Note: the PDK is modified. The flow below ran on ASAP7 with modified .lib files, in which the cells' delays, pin capacitances and power were randomly rescaled. The results are therefore not those of the original ASAP7. The other PDK files (.lef, .gds, wire RC) are unchanged.

--- src/rtl/jtag_pkg.sv ---
// jtag_pkg: shared definitions for the JTAG host engine.
//   - command op encodings carried on cmd_op
//   - host FSM state encoding
//   - TMS=1 run length of the TAP reset sequence
//   - scan length normalisation helper
package jtag_pkg;

  typedef enum logic [1:0] {
    OP_RESET = 2'd0,
    OP_IR    = 2'd1,
    OP_DR    = 2'd2,
    OP_NOP   = 2'd3
  } jtag_op_e;

  typedef enum logic [3:0] {
    IDLE,
    RESET_SEQ,
    SEL,
    CAP,
    ENTER,
    SHIFT,
    UPD,
    RTI,
    IDLE_WAIT
  } host_state_e;

  localparam int unsigned RESET_TMS_CYCLES = 5;

  // Zero-length scans shift one bit; oversize scans stop at max_len.
  function automatic int unsigned clamp_len(input int unsigned len,
                                            input int unsigned max_len);
    if (len == 0) begin
      return 1;
    end else if (len > max_len) begin
      return max_len;
    end else begin
      return len;
    end
  endfunction

endpackage

--- src/rtl/jtag_tck_gen.sv ---
// jtag_tck_gen: TCK divider for the JTAG host.
//   CLK, rst    : system clock, synchronous active-high reset
//   en          : run the divider; when low TCK is held low and the count at 0
//   tck         : registered JTAG clock, low for CLK_DIV CLKs then high for CLK_DIV
//   tck_rise_c  : high in the CLK cycle whose closing edge raises TCK
//   tck_fall_c  : high in the CLK cycle whose closing edge drops TCK
module jtag_tck_gen #(
  parameter int unsigned CLK_DIV = 4
) (
  input  logic CLK,
  input  logic rst,
  input  logic en,
  output logic tck,
  output logic tck_rise_c,
  output logic tck_fall_c
);

  localparam int unsigned DIV_W = (CLK_DIV > 1) ? $clog2(CLK_DIV) : 1;
  localparam logic [DIV_W-1:0] DIV_LAST = DIV_W'(CLK_DIV - 1);

  logic [DIV_W-1:0] div_q;
  logic             wrap_c;

  assign wrap_c     = en && (div_q == DIV_LAST);
  assign tck_rise_c = wrap_c && !tck;
  assign tck_fall_c = wrap_c && tck;

  // Half-period counter; TCK toggles each time it wraps.
  always_ff @(posedge CLK) begin
    if (rst || !en) begin
      div_q <= '0;
      tck   <= 1'b0;
    end else if (wrap_c) begin
      div_q <= '0;
      tck   <= ~tck;
    end else begin
      div_q <= div_q + DIV_W'(1);
    end
  end

endmodule

--- src/rtl/jtag_host.sv ---
// jtag_host: master-side JTAG engine. Takes one command at a time (TAP reset,
// IR scan, DR scan), walks the TAP from Run-Test/Idle and back, and returns
// the TDO bits captured during Shift.
//   CLK, rst                    : system clock, synchronous active-high reset
//   cmd_valid/cmd_ready         : command handshake
//   cmd_op/cmd_len/cmd_data     : op, scan length, bits to shift (LSB first)
//   cmd_idle                    : extra Run-Test/Idle TCKs (JTAG_HOST_IDLE_EN only)
//   rsp_valid/rsp_data          : completion pulse, captured bits (first in bit 0)
//   TCK/TMS/TDI/TDO             : JTAG pins
// Optional feature macro: JTAG_HOST_IDLE_EN.
module jtag_host
  import jtag_pkg::*;
#(
  parameter int unsigned MAX_LEN = 32,
  parameter int unsigned LEN_W   = 6,
  parameter int unsigned CLK_DIV = 4
) (
  input  logic               CLK,
  input  logic               rst,
  input  logic               cmd_valid,
  output logic               cmd_ready,
  input  logic [1:0]         cmd_op,
  input  logic [LEN_W-1:0]   cmd_len,
  input  logic [MAX_LEN-1:0] cmd_data,
`ifdef JTAG_HOST_IDLE_EN
  input  logic [7:0]         cmd_idle,
`endif
  output logic               rsp_valid,
  output logic [MAX_LEN-1:0] rsp_data,
  output logic               TCK,
  output logic               TMS,
  output logic               TDI,
  input  logic               TDO
);

  // Per-state TCK counter must cover scan length, IR select and idle count.
  localparam int unsigned CNT_W = (LEN_W > 8) ? LEN_W : 8;

  host_state_e        state_q, state_d;
  logic [CNT_W-1:0]   bit_cnt_q, bit_cnt_d;
  logic [LEN_W-1:0]   len_q, len_d;
  logic               is_ir_q, is_ir_d;
  logic               rst_rsp_q, rst_rsp_d;
  logic [MAX_LEN-1:0] data_q, data_d;
  logic [MAX_LEN-1:0] cap_q, cap_d;
  logic [MAX_LEN-1:0] mask_q, mask_d;
  logic               tms_q, tms_d;
  logic               tdi_q, tdi_d;
  logic               cmd_ready_q, cmd_ready_d;
  logic               rsp_valid_q, rsp_valid_d;
  logic [MAX_LEN-1:0] rsp_data_q, rsp_data_d;
`ifdef JTAG_HOST_IDLE_EN
  logic [7:0]         idle_q, idle_d;
`endif

  logic               tck_en_c;
  logic               tck_rise_c;
  logic               tck_fall_c;
  logic               done_c;
  logic [LEN_W-1:0]   len_eff_c;
  logic [CNT_W-1:0]   last_bit_c;
  logic [MAX_LEN-1:0] data_sh_c;

  assign tck_en_c   = (state_q != IDLE);
  assign len_eff_c  = LEN_W'(clamp_len(32'(cmd_len), MAX_LEN));
  assign last_bit_c = CNT_W'(len_q - LEN_W'(1));
  assign data_sh_c  = data_q >> 1;

  jtag_tck_gen #(
    .CLK_DIV    (CLK_DIV)
  ) u_tck_gen (
    .CLK        (CLK),
    .rst        (rst),
    .en         (tck_en_c),
    .tck        (TCK),
    .tck_rise_c (tck_rise_c),
    .tck_fall_c (tck_fall_c)
  );

  // Next-state and next-output logic; the FSM moves only on TCK falling edges.
  always_comb begin
    state_d     = state_q;
    bit_cnt_d   = bit_cnt_q;
    len_d       = len_q;
    is_ir_d     = is_ir_q;
    rst_rsp_d   = rst_rsp_q;
    data_d      = data_q;
    cap_d       = cap_q;
    mask_d      = mask_q;
    tms_d       = tms_q;
    tdi_d       = tdi_q;
    cmd_ready_d = cmd_ready_q;
    rsp_valid_d = 1'b0;
    rsp_data_d  = rsp_data_q;
`ifdef JTAG_HOST_IDLE_EN
    idle_d      = idle_q;
`endif
    done_c      = 1'b0;

    case (state_q)
      IDLE: begin
        cmd_ready_d = 1'b1;
        if (cmd_valid && cmd_ready_q) begin
          cmd_ready_d = 1'b0;
          len_d       = len_eff_c;
          data_d      = cmd_data;
          cap_d       = '0;
          mask_d      = MAX_LEN'(1);
          bit_cnt_d   = '0;
          is_ir_d     = (cmd_op == OP_IR);
`ifdef JTAG_HOST_IDLE_EN
          idle_d      = cmd_idle;
`endif
          case (jtag_op_e'(cmd_op))
            OP_RESET: begin
              state_d   = RESET_SEQ;
              tms_d     = 1'b1;
              rst_rsp_d = 1'b1;
            end
            OP_IR, OP_DR: begin
              state_d = SEL;
              tms_d   = 1'b1;
            end
            default: begin
              rsp_valid_d = 1'b1;
              rsp_data_d  = '0;
            end
          endcase
        end
      end

      // Five TMS=1 TCKs reach Test-Logic-Reset, one TMS=0 lands in Run-Test/Idle.
      RESET_SEQ: begin
        if (tck_fall_c) begin
          if (bit_cnt_q == CNT_W'(RESET_TMS_CYCLES)) begin
            if (rst_rsp_q) begin
              done_c    = 1'b1;
              rst_rsp_d = 1'b0;
            end else begin
              state_d     = IDLE;
              cmd_ready_d = 1'b1;
            end
          end else begin
            bit_cnt_d = bit_cnt_q + CNT_W'(1);
            tms_d     = (bit_cnt_q < CNT_W'(RESET_TMS_CYCLES - 1));
          end
        end
      end

      // IR scans pass through Select-DR then Select-IR, so hold TMS=1 twice.
      SEL: begin
        if (tck_fall_c) begin
          if (is_ir_q && (bit_cnt_q == '0)) begin
            bit_cnt_d = CNT_W'(1);
          end else begin
            state_d   = CAP;
            tms_d     = 1'b0;
            bit_cnt_d = '0;
          end
        end
      end

      CAP: begin
        if (tck_fall_c) begin
          state_d = ENTER;
        end
      end

      ENTER: begin
        if (tck_fall_c) begin
          state_d   = SHIFT;
          bit_cnt_d = '0;
          tdi_d     = data_q[0];
          tms_d     = (len_q == LEN_W'(1));
        end
      end

      // One capture per rising TCK; the last bit carries TMS=1 into Exit1.
      SHIFT: begin
        if (tck_rise_c) begin
          if (TDO) begin
            cap_d = cap_q | mask_q;
          end
          mask_d = mask_q << 1;
        end
        if (tck_fall_c) begin
          if (bit_cnt_q == last_bit_c) begin
            state_d = UPD;
            tms_d   = 1'b1;
            tdi_d   = 1'b0;
          end else begin
            bit_cnt_d = bit_cnt_q + CNT_W'(1);
            data_d    = data_sh_c;
            tdi_d     = data_sh_c[0];
            tms_d     = ((bit_cnt_q + CNT_W'(1)) == last_bit_c);
          end
        end
      end

      UPD: begin
        if (tck_fall_c) begin
          state_d = RTI;
          tms_d   = 1'b0;
        end
      end

      RTI: begin
        if (tck_fall_c) begin
`ifdef JTAG_HOST_IDLE_EN
          if (idle_q != 8'd0) begin
            state_d   = IDLE_WAIT;
            bit_cnt_d = '0;
          end else begin
            done_c = 1'b1;
          end
`else
          done_c = 1'b1;
`endif
        end
      end

`ifdef JTAG_HOST_IDLE_EN
      // Extra Run-Test/Idle TCKs with TMS held low.
      IDLE_WAIT: begin
        if (tck_fall_c) begin
          if (bit_cnt_q == CNT_W'(idle_q - 8'd1)) begin
            done_c = 1'b1;
          end else begin
            bit_cnt_d = bit_cnt_q + CNT_W'(1);
          end
        end
      end
`endif

      default: begin
        state_d = IDLE;
      end
    endcase

    // Completion: back to IDLE with a one-cycle response; ready follows a CLK later.
    if (done_c) begin
      state_d     = IDLE;
      rsp_valid_d = 1'b1;
      rsp_data_d  = cap_q;
      cmd_ready_d = 1'b0;
    end
  end

  // State and output registers.
  always_ff @(posedge CLK) begin
    if (rst) begin
      state_q     <= RESET_SEQ;
      bit_cnt_q   <= '0;
      len_q       <= LEN_W'(1);
      is_ir_q     <= 1'b0;
      rst_rsp_q   <= 1'b0;
      data_q      <= '0;
      cap_q       <= '0;
      mask_q      <= MAX_LEN'(1);
      tms_q       <= 1'b1;
      tdi_q       <= 1'b0;
      cmd_ready_q <= 1'b0;
      rsp_valid_q <= 1'b0;
      rsp_data_q  <= '0;
`ifdef JTAG_HOST_IDLE_EN
      idle_q      <= 8'd0;
`endif
    end else begin
      state_q     <= state_d;
      bit_cnt_q   <= bit_cnt_d;
      len_q       <= len_d;
      is_ir_q     <= is_ir_d;
      rst_rsp_q   <= rst_rsp_d;
      data_q      <= data_d;
      cap_q       <= cap_d;
      mask_q      <= mask_d;
      tms_q       <= tms_d;
      tdi_q       <= tdi_d;
      cmd_ready_q <= cmd_ready_d;
      rsp_valid_q <= rsp_valid_d;
      rsp_data_q  <= rsp_data_d;
`ifdef JTAG_HOST_IDLE_EN
      idle_q      <= idle_d;
`endif
    end
  end

  assign cmd_ready = cmd_ready_q;
  assign rsp_valid = rsp_valid_q;
  assign rsp_data  = rsp_data_q;
  assign TMS       = tms_q;
  assign TDI       = tdi_q;

endmodule
--- config.mk ---
export PLATFORM = asap7
export DESIGN_NAME = jtag_host
export DESIGN_NICKNAME = d
export VERILOG_FILES = /design/src/rtl/jtag_pkg.sv /design/src/rtl/jtag_tck_gen.sv /design/src/rtl/jtag_host.sv
export SDC_FILE = /design/constraint.sdc
export NUM_CORES = 1
export LEC_CHECK = 0
export ABC_AREA = 1
export BUFFER_PORTS_ARGS = -buffer_cell BUFx2_ASAP7_75t_R
export CAP_MARGIN = 20
export CORE_MARGIN = 1.2
export CORE_UTILIZATION = 25
export CORNER = WC
export CTS_CLUSTER_SIZE = 8
export DETAILED_ROUTE_END_ITERATION = 8
export PLACE_DENSITY = 0.52
export SETUP_SLACK_MARGIN = 20.0
export SLEW_MARGIN = 20
export SYNTH_ARGS = -nofsm -noshare
export SYNTH_HDL_FRONTEND = slang
export SYNTH_SLANG_ARGS = --single-unit
export WC_NLDM_LIB_FILES = /design/modified/asap7sc7p5t_AO_RVT_SS_nldm_211120.lib /design/modified/asap7sc7p5t_INVBUF_RVT_SS_nldm_220122.lib /design/modified/asap7sc7p5t_OA_RVT_SS_nldm_211120.lib /design/modified/asap7sc7p5t_SIMPLE_RVT_SS_nldm_211120.lib /design/modified/asap7sc7p5t_SEQ_RVT_SS_nldm_220123.lib
--- constraint.sdc ---
# times in ps, capacitances in fF
create_clock -name CLK -period 770 [get_ports CLK]
set_input_delay 38.5 -clock CLK [delete_from_list [all_inputs] [get_ports CLK]]
set_output_delay 38.5 -clock CLK [all_outputs]
set_load 1 [all_outputs]
--- asap7_excerpts/config.mk ---
# Excerpt of asap7/config.mk
# A value set with ?= is a default, which the design's own settings replace.
export DONT_USE_CELLS          = *x1p*_ASAP7* *xp*_ASAP7*
export DONT_USE_CELLS          += SDF* ICG*
export MIN_ROUTING_LAYER       ?= M2
export MIN_CLK_ROUTING_LAYER   ?= M4
export MAX_ROUTING_LAYER       ?= M7
--- asap7_excerpts/tech.lef ---
# Excerpt of asap7/lef/asap7_tech_1x_201209.lef
LAYER M2
  TYPE ROUTING ;
  DIRECTION HORIZONTAL ;
  WIDTH 0.018 ;
  PITCH 0.045 0.036 ;
END M2
LAYER M3
  TYPE ROUTING ;
  DIRECTION VERTICAL ;
  PITCH 0.036 ;
  WIDTH 0.018 ;
END M3
LAYER M4
  TYPE ROUTING ;
  DIRECTION HORIZONTAL ;
  PITCH 0.048 ;
  WIDTH 0.024 ;
END M4
LAYER M5
  TYPE ROUTING ;
  DIRECTION VERTICAL ;
  PITCH 0.048 ;
  WIDTH 0.024 ;
END M5
LAYER M6
  TYPE ROUTING ;
  DIRECTION HORIZONTAL ;
  PITCH 0.064 ;
  WIDTH 0.032 ;
END M6
LAYER M7
  TYPE ROUTING ;
  DIRECTION VERTICAL ;
  PITCH 0.064 ;
  WIDTH 0.032 ;
  TYPE ROUTING ;
  DIRECTION VERTICAL ;
END M7
# Excerpt of asap7/lef/asap7sc7p5t_28_R_1x_220121a.lef
SITE asap7sc7p5t
  CLASS CORE ;
  SIZE 0.054 BY 0.270 ;
END asap7sc7p5t
--- asap7_excerpts/setRC.tcl ---
# Excerpt of asap7/setRC.tcl
# Resistance in kohm and capacitance in fF, per um of wire. Final timing uses extracted values instead.
set_layer_rc -layer M2 -resistance 4.62311E-02 -capacitance 1.84542E-01
set_layer_rc -layer M3 -resistance 3.63251E-02 -capacitance 1.53955E-01
set_layer_rc -layer M4 -resistance 2.03083E-02 -capacitance 1.89434E-01
set_layer_rc -layer M5 -resistance 1.93005E-02 -capacitance 1.71593E-01
set_layer_rc -layer M6 -resistance 1.18619E-02 -capacitance 1.76146E-01
set_layer_rc -layer M7 -resistance 1.25311E-02 -capacitance 1.47030E-01
set_wire_rc -signal -resistance 3.23151E-02 -capacitance 1.73323E-01
set_wire_rc -clock -resistance 5.13971E-02 -capacitance 1.44549E-01
--- asap7_excerpts/modified/cells.lib ---
/* Modified .lib (not the original ASAP7 values) */
/* Excerpt of the modified library that the flow read. It holds, for a selection of cell families,
   the type with the most instances after synthesis of the first run. Some cells of the worst setup
   path after layout of the first run are included. Some of that path's arcs have their delay table,
   with only the index points near the path's slews and loads. Further tables are examples, with
   their first few index points only. All files have the units and conditions of the first. Other
   cells, attributes and tables are omitted. */
/* /design/modified/asap7sc7p5t_AO_RVT_SS_nldm_211120.lib (modified) */
library (asap7sc7p5t_AO_RVT_SS_nldm_211120) {
  delay_model : table_lookup;
  capacitive_load_unit (1,ff);
  leakage_power_unit : "1pW";
  time_unit : "1ps";
  voltage_unit : "1V";
  nom_voltage : 0.63;
  lu_table_template (delay_template_7x7_x1) {
    variable_1 : input_net_transition;
    variable_2 : total_output_net_capacitance;
  }
  cell (AO21x1_ASAP7_75t_R) {
    area : 0.08748;
    leakage_power () {
      value : 1356.23;
    }
    pin (Y) {
      direction : output;
      function : "(A1 * A2) + (B)";
      timing () {
        related_pin : "A1";
        timing_sense : positive_unate;
        timing_type : combinational;
        cell_rise (delay_template_7x7_x1) {
          index_1 ("5, 10");
          index_2 ("0.72, 1.44, 2.88");
          values ( \
            "28.21, 34.2128, 45.2725", \
            "29.6536, 35.66, 46.7181" \
          );
        }
      }
    }
    pin (A1) {
      direction : input;
      capacitance : 0.4682;
    }
    pin (A2) {
      direction : input;
      capacitance : 0.480709;
    }
    pin (B) {
      direction : input;
      capacitance : 0.481518;
    }
  }
}
/* /design/modified/asap7sc7p5t_INVBUF_RVT_SS_nldm_220122.lib (modified) */
library (asap7sc7p5t_INVBUF_RVT_SS_nldm_211120) {
  lu_table_template (delay_template_7x7_x1) {
    variable_1 : input_net_transition;
    variable_2 : total_output_net_capacitance;
  }
  cell (BUFx2_ASAP7_75t_R) {
    area : 0.0729;
    leakage_power () {
      value : 1678.45;
    }
    pin (Y) {
      direction : output;
      function : "A";
    }
    pin (A) {
      direction : input;
      capacitance : 0.511565;
    }
  }
  cell (BUFx6f_ASAP7_75t_R) {
    area : 0.1458;
    pin (Y) {
      direction : output;
      function : "A";
      timing () {
        related_pin : "A";
        timing_sense : positive_unate;
        timing_type : combinational;
        cell_rise (delay_template_7x7_x1) {
          index_1 ("20, 40, 80, 160");
          index_2 ("5.76, 11.52, 23.04");
          values ( \
            "37.9051, 46.3678, 62.5008", \
            "46.2427, 54.8274, 70.9489", \
            "58.2803, 66.9869, 83.1715", \
            "75.309, 84.2795, 100.515" \
          );
        }
      }
    }
    pin (A) {
      direction : input;
      capacitance : 1.13043;
    }
  }
  cell (INVx1_ASAP7_75t_R) {
    area : 0.04374;
    leakage_power () {
      value : 551.583;
    }
    pin (Y) {
      direction : output;
      function : "!A";
    }
    pin (A) {
      direction : input;
      capacitance : 0.561403;
    }
  }
  cell (INVx2_ASAP7_75t_R) {
    area : 0.05832;
    pin (Y) {
      direction : output;
      function : "!A";
      timing () {
        related_pin : "A";
        timing_sense : negative_unate;
        timing_type : combinational;
        cell_fall (delay_template_7x7_x1) {
          index_1 ("40, 80, 160");
          index_2 ("5.76, 11.52");
          values ( \
            "36.5517, 52.8138", \
            "50.2355, 70.5767", \
            "68.7476, 97.612" \
          );
        }
      }
    }
    pin (A) {
      direction : input;
      capacitance : 1.07608;
    }
  }
}
/* /design/modified/asap7sc7p5t_OA_RVT_SS_nldm_211120.lib (modified) */
library (asap7sc7p5t_OA_RVT_SS_nldm_211120) {
  lu_table_template (delay_template_7x7_x1) {
    variable_1 : input_net_transition;
    variable_2 : total_output_net_capacitance;
  }
  cell (OA211x2_ASAP7_75t_R) {
    area : 0.11664;
    pin (Y) {
      direction : output;
      function : "(A1 * B * C) + (A2 * B * C)";
      timing () {
        related_pin : "A2";
        timing_sense : positive_unate;
        timing_type : combinational;
        cell_rise (delay_template_7x7_x1) {
          index_1 ("20, 40, 80");
          index_2 ("1.44, 2.88");
          values ( \
            "33.2328, 38.4126", \
            "38.2585, 43.4244", \
            "46.67, 51.9471" \
          );
        }
      }
    }
    pin (A1) {
      direction : input;
      capacitance : 0.588273;
    }
    pin (A2) {
      direction : input;
      capacitance : 0.625824;
    }
    pin (B) {
      direction : input;
      capacitance : 0.474425;
    }
    pin (C) {
      direction : input;
      capacitance : 0.487703;
    }
  }
  cell (OAI21x1_ASAP7_75t_R) {
    area : 0.11664;
    leakage_power () {
      value : 2386.51;
    }
    pin (Y) {
      direction : output;
      function : "(!A1 * !A2) + (!B)";
    }
    pin (A1) {
      direction : input;
      capacitance : 1.33671;
    }
    pin (A2) {
      direction : input;
      capacitance : 1.13668;
    }
    pin (B) {
      direction : input;
      capacitance : 1.51783;
    }
  }
}
/* /design/modified/asap7sc7p5t_SIMPLE_RVT_SS_nldm_211120.lib (modified) */
library (asap7sc7p5t_SIMPLE_RVT_SS_nldm_211120) {
  lu_table_template (delay_template_7x7_x1) {
    variable_1 : input_net_transition;
    variable_2 : total_output_net_capacitance;
  }
  power_lut_template (power_template_7x7_x1) {
    variable_1 : input_transition_time;
    variable_2 : total_output_net_capacitance;
  }
  cell (AND2x2_ASAP7_75t_R) {
    area : 0.08748;
    leakage_power () {
      value : 2190.71;
    }
    pin (Y) {
      direction : output;
      function : "(A * B)";
      timing () {
        related_pin : "B";
        timing_sense : positive_unate;
        timing_type : combinational;
        cell_fall (delay_template_7x7_x1) {
          index_1 ("20, 40");
          index_2 ("1.44, 2.88");
          values ( \
            "31.349, 35.7207", \
            "38.0461, 42.3378" \
          );
        }
      }
      internal_power () {
        related_pin : "B";
        rise_power (power_template_7x7_x1) {
          index_1 ("5, 10, 20");
          index_2 ("1.44, 2.88");
          values ( \
            "0.169395, 0.176776", \
            "0.167323, 0.174215", \
            "0.162991, 0.169374" \
          );
        }
      }
    }
    pin (A) {
      direction : input;
      capacitance : 0.55937;
    }
    pin (B) {
      direction : input;
      capacitance : 0.612985;
    }
  }
  cell (NAND2x1_ASAP7_75t_R) {
    area : 0.08748;
    leakage_power () {
      value : 1223.88;
    }
    pin (Y) {
      direction : output;
      function : "(!A) + (!B)";
      timing () {
        related_pin : "A";
        timing_sense : negative_unate;
        timing_type : combinational;
        cell_rise (delay_template_7x7_x1) {
          index_1 ("5, 10, 20");
          index_2 ("0.72, 1.44");
          values ( \
            "15.2472, 20.0818", \
            "16.9219, 21.7981", \
            "20.5254, 25.372" \
          );
        }
      }
    }
    pin (A) {
      direction : input;
      capacitance : 1.13763;
    }
    pin (B) {
      direction : input;
      capacitance : 1.13707;
    }
  }
  cell (NOR2x1_ASAP7_75t_R) {
    area : 0.08748;
    leakage_power () {
      value : 1514.83;
    }
    pin (Y) {
      direction : output;
      function : "(!A * !B)";
      timing () {
        related_pin : "A";
        timing_sense : negative_unate;
        timing_type : combinational;
        cell_rise (delay_template_7x7_x1) {
          index_1 ("5, 10");
          index_2 ("0.72, 1.44");
          values ( \
            "15.7575, 21.0121", \
            "17.6018, 22.8954" \
          );
        }
      }
      internal_power () {
        related_pin : "B";
        rise_power (power_template_7x7_x1) {
          index_1 ("5, 10, 20");
          index_2 ("0.72, 1.44, 2.88");
          values ( \
            "0.148622, 0.150785, 0.151973", \
            "0.144637, 0.147232, 0.149402", \
            "0.141423, 0.143534, 0.146774" \
          );
        }
      }
    }
    pin (A) {
      direction : input;
      capacitance : 0.902597;
    }
    pin (B) {
      direction : input;
      capacitance : 0.917428;
    }
  }
  cell (OR3x1_ASAP7_75t_R) {
    area : 0.08748;
    leakage_power () {
      value : 1213.76;
    }
    pin (Y) {
      direction : output;
      function : "(A) + (B) + (C)";
      timing () {
        related_pin : "A";
        timing_sense : positive_unate;
        timing_type : combinational;
        cell_fall (delay_template_7x7_x1) {
          index_1 ("20, 40, 80");
          index_2 ("0.72, 1.44");
          values ( \
            "49.2784, 55.5769", \
            "55.5983, 61.8577", \
            "66.3335, 73.1206" \
          );
        }
      }
    }
    pin (A) {
      direction : input;
      capacitance : 0.702949;
    }
    pin (B) {
      direction : input;
      capacitance : 0.653956;
    }
    pin (C) {
      direction : input;
      capacitance : 0.654623;
    }
  }
  cell (XOR2x2_ASAP7_75t_R) {
    area : 0.16038;
    leakage_power () {
      value : 3752.34;
    }
    pin (Y) {
      direction : output;
      function : "(A * !B) + (!A * B)";
      timing () {
        related_pin : "A";
        timing_sense : positive_unate;
        timing_type : combinational;
        when : "!B";
        cell_rise (delay_template_7x7_x1) {
          index_1 ("5, 10, 20");
          index_2 ("1.44, 2.88");
          values ( \
            "25.9173, 30.7077", \
            "27.0601, 31.8402", \
            "29.0287, 33.8087" \
          );
        }
      }
    }
    pin (A) {
      direction : input;
      capacitance : 1.0506;
    }
    pin (B) {
      direction : input;
      capacitance : 1.11743;
    }
  }
}
/* /design/modified/asap7sc7p5t_SEQ_RVT_SS_nldm_220123.lib (modified) */
library (asap7sc7p5t_SEQ_RVT_SS_nldm_220123) {
  lu_table_template (delay_template_7x7) {
    variable_1 : input_net_transition;
    variable_2 : total_output_net_capacitance;
  }
  power_lut_template (passive_power_template_7x1) {
    variable_1 : input_transition_time;
  }
  cell (DFFHQNx1_ASAP7_75t_R) {
    area : 0.2916;
    leakage_power () {
      value : 3620.48;
    }
    pin (QN) {
      direction : output;
      function : "IQN";
      timing () {
        related_pin : "CLK";
        timing_sense : non_unate;
        timing_type : rising_edge;
        cell_fall (delay_template_7x7) {
          index_1 ("10, 20, 40");
          index_2 ("2.88, 5.76, 11.52, 23.04");
          values ( \
            "102.288, 123.428, 158.053, 221.398", \
            "106.294, 127.442, 162.007, 225.415", \
            "113.876, 135.028, 169.655, 233.007" \
          );
        }
      }
    }
    pin (CLK) {
      direction : input;
      capacitance : 0.437705;
      internal_power () {
        when : "(!D * !QN)";
        fall_power (passive_power_template_7x1) {
          index_1 ("5, 10");
          values ( \
            "0.374581, 0.372835" \
          );
        }
      }
    }
    pin (D) {
      direction : input;
      capacitance : 0.514231;
    }
    ff (IQN,IQNN) {
      clocked_on : "CLK";
      next_state : "!D";
    }
  }
}
The following results are with the modified .lib, not the original.
Cells and area after synthesis of the first run, for the excerpt's cell types

Cells by type:

| library cell                  | number | area (um2) |
|---|---|---|
| INVx1                         | 169    | 7.392 |
| DFFHQNx1                      | 154    | 44.906 |
| NOR2x1                        | 122    | 10.673 |
| AND2x2                        | 113    | 9.885 |
| AO21x1                        | 100    | 8.748 |
| OAI21x1                       | 61     | 7.115 |
| BUFx2                         | 42     | 3.062 |
| OA211x2                       | 36     | 4.199 |
| NAND2x1                       | 21     | 1.837 |
| XOR2x2                        | 14     | 2.245 |
| OR3x1                         | 4      | 0.350 |
| INVx2                         | 4      | 0.233 |
| types not in the excerpt (19) | 116    | 12.758 |
| all cells                     | 956    | 113.403 |

Cell delays on the worst setup path of the routed design of the first run

With extracted wires. A load is pins plus wire; the timer also models wire resistance, so a delay can differ from the table's value at that load.

Path type: reg-to-reg
Launch clock arrival: 168.2 ps

Arcs:

| library cell | pins      | transitions  | wire delay to the input (ps) | input slew (ps) | fanout | output load (fF) | cell delay (ps) |
|---|---|---|---|---|---|---|---|
| DFFHQNx1     | CLK -> QN | rise -> fall | 0.0                          | 32.9            | 7      | 7.01             | 139.6 |
| INVx2        | A -> Y    | fall -> rise | 0.5                          | 106.8           | 7      | 6.80             | 68.3 |
| AND3x4       | A -> Y    | rise -> rise | 0.4                          | 86.7            | 35     | 25.29            | 86.8 |
| INVx2        | A -> Y    | rise -> fall | 5.0                          | 104.6           | 6      | 6.57             | 58.7 |
| OR3x1        | A -> Y    | fall -> fall | 0.5                          | 67.6            | 1      | 0.69             | 62.7 |
| AND2x2       | B -> Y    | fall -> fall | 0.0                          | 22.3            | 2      | 1.79             | 33.1 |
| INVx2        | A -> Y    | fall -> rise | 0.1                          | 18.9            | 2      | 1.26             | 15.5 |
| BUFx2        | A -> Y    | rise -> rise | 0.1                          | 16.5            | 6      | 5.00             | 51.7 |
| BUFx6f       | A -> Y    | rise -> rise | 0.8                          | 54.1            | 14     | 11.86            | 58.1 |
| BUFx6f       | A -> Y    | rise -> rise | 3.7                          | 47.8            | 14     | 10.98            | 54.9 |
| OA211x2      | A2 -> Y   | rise -> rise | 3.7                          | 45.4            | 1      | 0.87             | 37.3 |

Arrival time: 849.9 ps
Required time: 914.1 ps
Path slack: 64.2 ps

The following results are with the modified .lib, not the original.
==> results of run 1 <==
==> flip-flops by register name, indices dropped and copies added (netlist names) <==
signal           flops
TDI                  1
bit_cnt_q            8
u_tck_gen.div_q      2
cap_q               32
u_tck_gen.tck        1
data_q              32
mask_q              32
rsp_valid            1
rst_rsp_q            1
TMS                  1
state_q              3
is_ir_q              1
len_q                6
cmd_ready            1
rsp_data            32
==> logic make-up after synthesis <==
family          Yosys count  share of synthesized area [%]
xor+xnor                 15                          2.121
simple gates            290                          23.14
buf+inv                 231                          10.81
compound gates          266                          24.33
flops                   154                          39.60
==> where the power goes <==
| group | internal [mW] | switching [mW] |
|---|---|---|
| registers | 0.155 | 0.000393 |
| logic | 0.00899 | 0.00984 |
| clock network | 0.0779 | 0.0762 |
| total | 0.241 | 0.0865 |
==> final timing paths <==
path	endpoint	cells after the start	slack, ps	start
setup / recovery	mask_q[13]	10	64	state_q[0]
hold / removal	len_q[5]	5	10	cmd_len[5]
setup reg to reg	mask_q[13]	10	64	state_q[0]
hold reg to reg	mask_q[0]	1	83	mask_q[0]
==> layout by cell type, fill, tap and decap left out, types with 14 or more instances in the layout <==
cell      count
OA21x2       48
NAND2x1      21
OAI21x1      61
NOR2x1      122
XOR2x2       14
AND2x2      113
OA211x2      36
AND3x1       16
INVx1       168
BUFx2       180
AO21x1      100
BUFx10       17
DFFHQNx1    154
==> through the flow <==
stage          total power, mW  utilization (%)
3_5_place_dp            0.1769            27.04
3_3_place_gp            0.1770            27.04
4_1_cts                 0.3347            29.86
6_report                0.3299            30.08
5_1_grt                 0.3425            30.08
2_1_floorplan           0.1727                -
==> synth_stat cells, types with 2 or more instances <==
library cell,count
NAND2x2,2
BUFx5,2
NAND3x1,7
AOI211x1,2
NOR2x2,2
DFFHQNx1,154
AND2x2,113
BUFx2,42
AOI21x1,12
BUFx4f,4
NAND2x1,21
OA211x2,36
INVx2,4
NOR2x1,122
OR3x1,4
XOR2x2,14
AND3x1,16
AO21x1,100
AO32x1,5
OAI21x1,61
BUFx3,8
INVx1,169
OA21x2,48
==> per-layer routing <==
metal	wire length (um)	GRT usage [%]	vias up
M3	1019	9.352	222
M5	65	1.264	0
M2	912	10.58	4008
M7	0	0	-
M6	0	0	0
M4	136	2.079	62
M1	-	-	3304
==> tightest hold or removal path: stages <==
cell	delay [ps]
BUFx2	30
BUFx2	36
NOR2x1	36
AOI211x1	28
BUFx2	39
==> cell type report <==
class	instances	area (um2)
repair buffers	193	15.21
clock inverters	9	1.560
inverters	174	7.727
multi-input cells	571	56.24
fillers	2109	312.5
clock buffers	22	4.257
flip-flops and latches	154	44.91
well taps	156	4.549
==> impl_metrics.ini, run 1 <==
[status]
status = finished, final reports clean

[floorplan]
die_x_um = 23.70
initial_core_util_pct = 25.37
die_h_um = 23.70
die-area_um2 = 561.6
fp-row-count = 78
io_pins = 81
core_area_um2 = 446.9

[placement]
gp_congestion = 0.5310
hpwl_mm = 1.461
dpl-instance-area_um2 = 120.8
numPortBuffers = 80
pre_cts_ws_ps = 73.62
dp.cells = 1150

[cts]
ctsResizeCount = 0
cts_max_level = 4
clockBufferDepth = 2
post_cts.repair.setup_buffers = 0
cts_tree = done
cts_root_buf = BUFx4
holdBufCountCts = 93
cts.sinks = 154
numCtsBuffers = 17
clock_latency_ps = 171
cts.clk_slew.worst_paths_ps = 33

[route]
wl_mm = 2.134
drcViolationCount = 0
ant_nets = 0
first_pass_iters = 4
vias = 7596
viasPerCell = 5.939
avgRoutedWirePerCell_um = 1.668
drtIter0Drc = 130

[sta]
drv_slew = 0
fmax_ghz = 1.417
tns_ps = 0
hold_viol = 0
tightest_slew_ps = 233.1
finalClockSkew_ps = 12.92
slew_headroom_pct = 27.16
layout_min_cycle_time_ps = 705.8
layout_setup_ws_ps = 64.21
fin_crit_sh_pct = 91.66
whs_ps = 10.12
rsz0062_at_grt = false
setup_viol = 0

[cells_and_area]
drive_gt1_share_pct = 39.89
areaGrowthSynthToFinish_pct = 18.55
design_area_um2 = 134.4
diodes = 0
final_cells = 1279
nets = 1155

[grt]
grt_usage_pct = 4.766
grt_pass1_wl_mm = 3.465
grt_max_degree = 62
grt_pass1_vias = 7226
overflow = 0

[logic_synthesis]
synthFlopType = DFFHQNx1
yosysWarnings = 1
synthArstFlopShare_pct = 0
synth_seq_area_share_pct = 39.60
synth-seq-cells = 154
synth.distinct_cells = 31
synth_top_area_share_pct = 39.60
synth_fp_nets = 1000
ys_top_cells_by_area = DFFHQNx1 (40%), NOR2x1 (9.4%), AND2x2 (8.7%)
synth_cells = 956
syn_area_um2 = 113.4
syn_avg_cell_area_um2 = 0.1186
yosys.area.top_type = DFFHQNx1

[critical_path]
arrival_ps = 850
cp_num_buf_inv = 6
critPathCaptureType = flop
critPathMaxStageDelay_ps = 140
cp.required_ps = 914
worst_path_most_repeated_cell = INVx2
crit_chain = INVx2 > AND3x4 > INVx2 > OR3x1 > AND2x2 > INVx2 > BUFx2 > BUFx6f > BUFx6f > OA211x2
cpMaxStageDelayCell = DFFHQNx1
cp_max_fo = 35
path_delay_family = buffers and inverters
critPathLaunchType = flop
critPathKind = flop to flop

[pwr]
vdd_drop_max_v = 0.001257
p_leak_nw = 2034
power_density_nw_per_um2 = 2454

[min_path]
hp-class = primary input to flop

[flow_run]
drv_cap = 0
No activity file was read; power rests on OpenSTA's default activity.
==> run 2: changes to the inputs <==
--- a/config.mk
+++ b/config.mk
@@ -9,11 +9,12 @@
 export BUFFER_PORTS_ARGS = -buffer_cell BUFx2_ASAP7_75t_R
 export CAP_MARGIN = 20
 export CORE_MARGIN = 1.2
-export CORE_UTILIZATION = 25
+export CORE_UTILIZATION = 40
 export CORNER = WC
 export CTS_CLUSTER_SIZE = 8
 export DETAILED_ROUTE_END_ITERATION = 8
-export PLACE_DENSITY = 0.52
+export MAX_ROUTING_LAYER = M5
+export PLACE_DENSITY = 0.69
 export SETUP_SLACK_MARGIN = 20.0
 export SLEW_MARGIN = 20
 export SYNTH_ARGS = -nofsm -noshare
The following results are with the modified .lib, not the original.
==> run 2 against run 1 <==
Against the previous run: clock power increased by 6%; via count decreased by 1.6%; first-iteration DRC count increased by 47%.
==> impl_metrics.ini, run 2 (synthesized netlist as in run 1, its figures left out) <==
[cells_and_area]
final_common_cell = BUFx2
nets = 1148
diodes = 0
areaGrowthSynthToFinish_pct = 17.86
fin_util_pct = 48.32
drive_gt1_share_pct = 39.57
final_cells = 1239
mostFrequentLayoutCells = BUFx2 (177), INVx1 (168), DFFHQNx1 (154)

[sta]
fin_crit_sh_pct = 91.26
rsz0062_at_grt = false
tns_ps = 0
hold_viol = 0
whs_ps = 15.08
slew_headroom_pct = 28.39
tightest_slew_ps = 229.2
fmax_ghz = 1.423
layout_min_cycle_time_ps = 702.7
finalClockSkew_ps = 11.99
setup_viol = 0
drv_slew = 0

[cts]
ctsResizeCount = 0
cts_root_buf = BUFx4
cts_max_level = 4
numCtsBuffers = 17
holdBufCountCts = 92
cts.clk_slew.worst_paths_ps = 35
cts.sinks = 154
post_cts.repair.setup_buffers = 0
clockBufferDepth = 2
cts_tree = done
clock_latency_ps = 165

[grt]
grt_pass1_vias = 7025
grt_max_degree = 61
grt_usage_pct = 8.500
grt_pass1_wl_mm = 3.203
overflow = 0

[route]
wl_m3_um = 917
viasPerCell = 6.031
drt-m2-wl_um = 840
ant_nets = 0
wl_m4_um = 114
drtIter0Drc = 191
first_pass_iters = 4
vias = 7472
drcViolationCount = 0
avgRoutedWirePerCell_um = 1.554
wl_mm = 1.926

[floorplan]
die-area_um2 = 370.1
die_x_um = 19.24
fp-row-count = 61
die_h_um = 19.24
io_pins = 81
initial_core_util_pct = 41.00
core_area_um2 = 276.6

[critical_path]
arrival_ps = 841
critPathCaptureType = flop
critPathLaunchType = flop
crit_path_start = state_q[0]
r2r_start = state_q[0]
r2r-end = mask_q[4]
r2r_setup_slack_ps = 67
critPathKind = flop to flop
cp.required_ps = 908
cp_max_fo = 36
r2r_cells = 10
endpoint = mask_q[4]

[placement]
gp_congestion = 0.6038
dp.cells = 1113
hpwl_mm = 1.287
numPortBuffers = 80

[pwr]
p_leak_nw = 1988
switching_share_pct = 28.32
pwr-share-comb_pct = 5.9
power_density_nw_per_um2 = 2538
seqPwrFrac_pct = 45.7
power_switching_uw = 96.05
internal_power_uw = 241.1
p_clk_share_pct = 48.4
vdd_drop_max_v = 0.001214

[status]
status = finished, final reports clean

[flow_run]
drv_cap = 0

[min_path]
min_path_cells = 6
hp-class = primary input to flop
## run 2: changes by cell type in the layout (fill, tap and decap cells not counted), sizes merged
| cell | change |
|---|---|
| CKINVDC | +6 |
| BUF | -9 |
| INV | -3 |
## run 2: metal layers
layer | global-route usage [%] | vias up | part of all wire, %
M7 | - | - | 0
M6 | - | 0 | 0
M5 | 1.683 | 0 | 2.8
M4 | 2.006 | 54 | 5.9
M3 | 13.04 | 232 | 48
M2 | 15.05 | 3895 | 44
M1 | - | 3291 | -
## run 2: worst min-delay path by stage
stage | start | slack, ps | to
after detailed placement | mask_q[0] | 84 | mask_q[0]
after global routing | cmd_data[0] | 8 | data_q[0]
after floorplan | cmd_data[31] | 65 | data_q[31]
after CTS | cmd_len[5] | 8 | len_q[5]
after global placement | mask_q[0] | 83 | mask_q[0]
final | cmd_data[0] | 15 | data_q[0]
## run 2: critical path: stages (launching register included)
cell,delay [ps]
DFFHQNx1,140
INVx2,68
AND3x4,89
INVx2,57
OR3x1,61
AND2x2,32
INVx2,16
BUFx2,55
BUFx6f,59
BUFx6f,54
OA211x2,36
## run 2: final cells by class
type / instances / area, um2
Clock buffer: 20 / 4.039
Clock inverter: 12 / 3.295
Fill cell: 1374 / 142.9
Inverter: 174 / 7.727
Multi-Input combinational cell: 571 / 56.24
Sequential cell: 154 / 44.91
Tap cell: 122 / 3.558
Timing Repair Buffer: 186 / 13.89
## run 2: power by group through the flow
stage	clock network (mW)	logic, mW	registers (mW)
global placement	0	0.0150	0.161
floorplan	0	0.0114	0.161
CTS	0.166	0.0199	0.155
detailed placement	0	0.0150	0.161
finish	0.164	0.0200	0.155
global route	0.173	0.0211	0.155
## run 2: through the flow
stage	instance area [um2]	power, mW	setup slack, ps
after floorplan	113.4	0.1727	211.2
after global placement	119.3	0.1764	91.19
after global routing	133.7	0.3493	46.94
final	133.7	0.3392	67.29
after CTS	133.4	0.3412	76.68
after detailed placement	119.3	0.1764	86.73
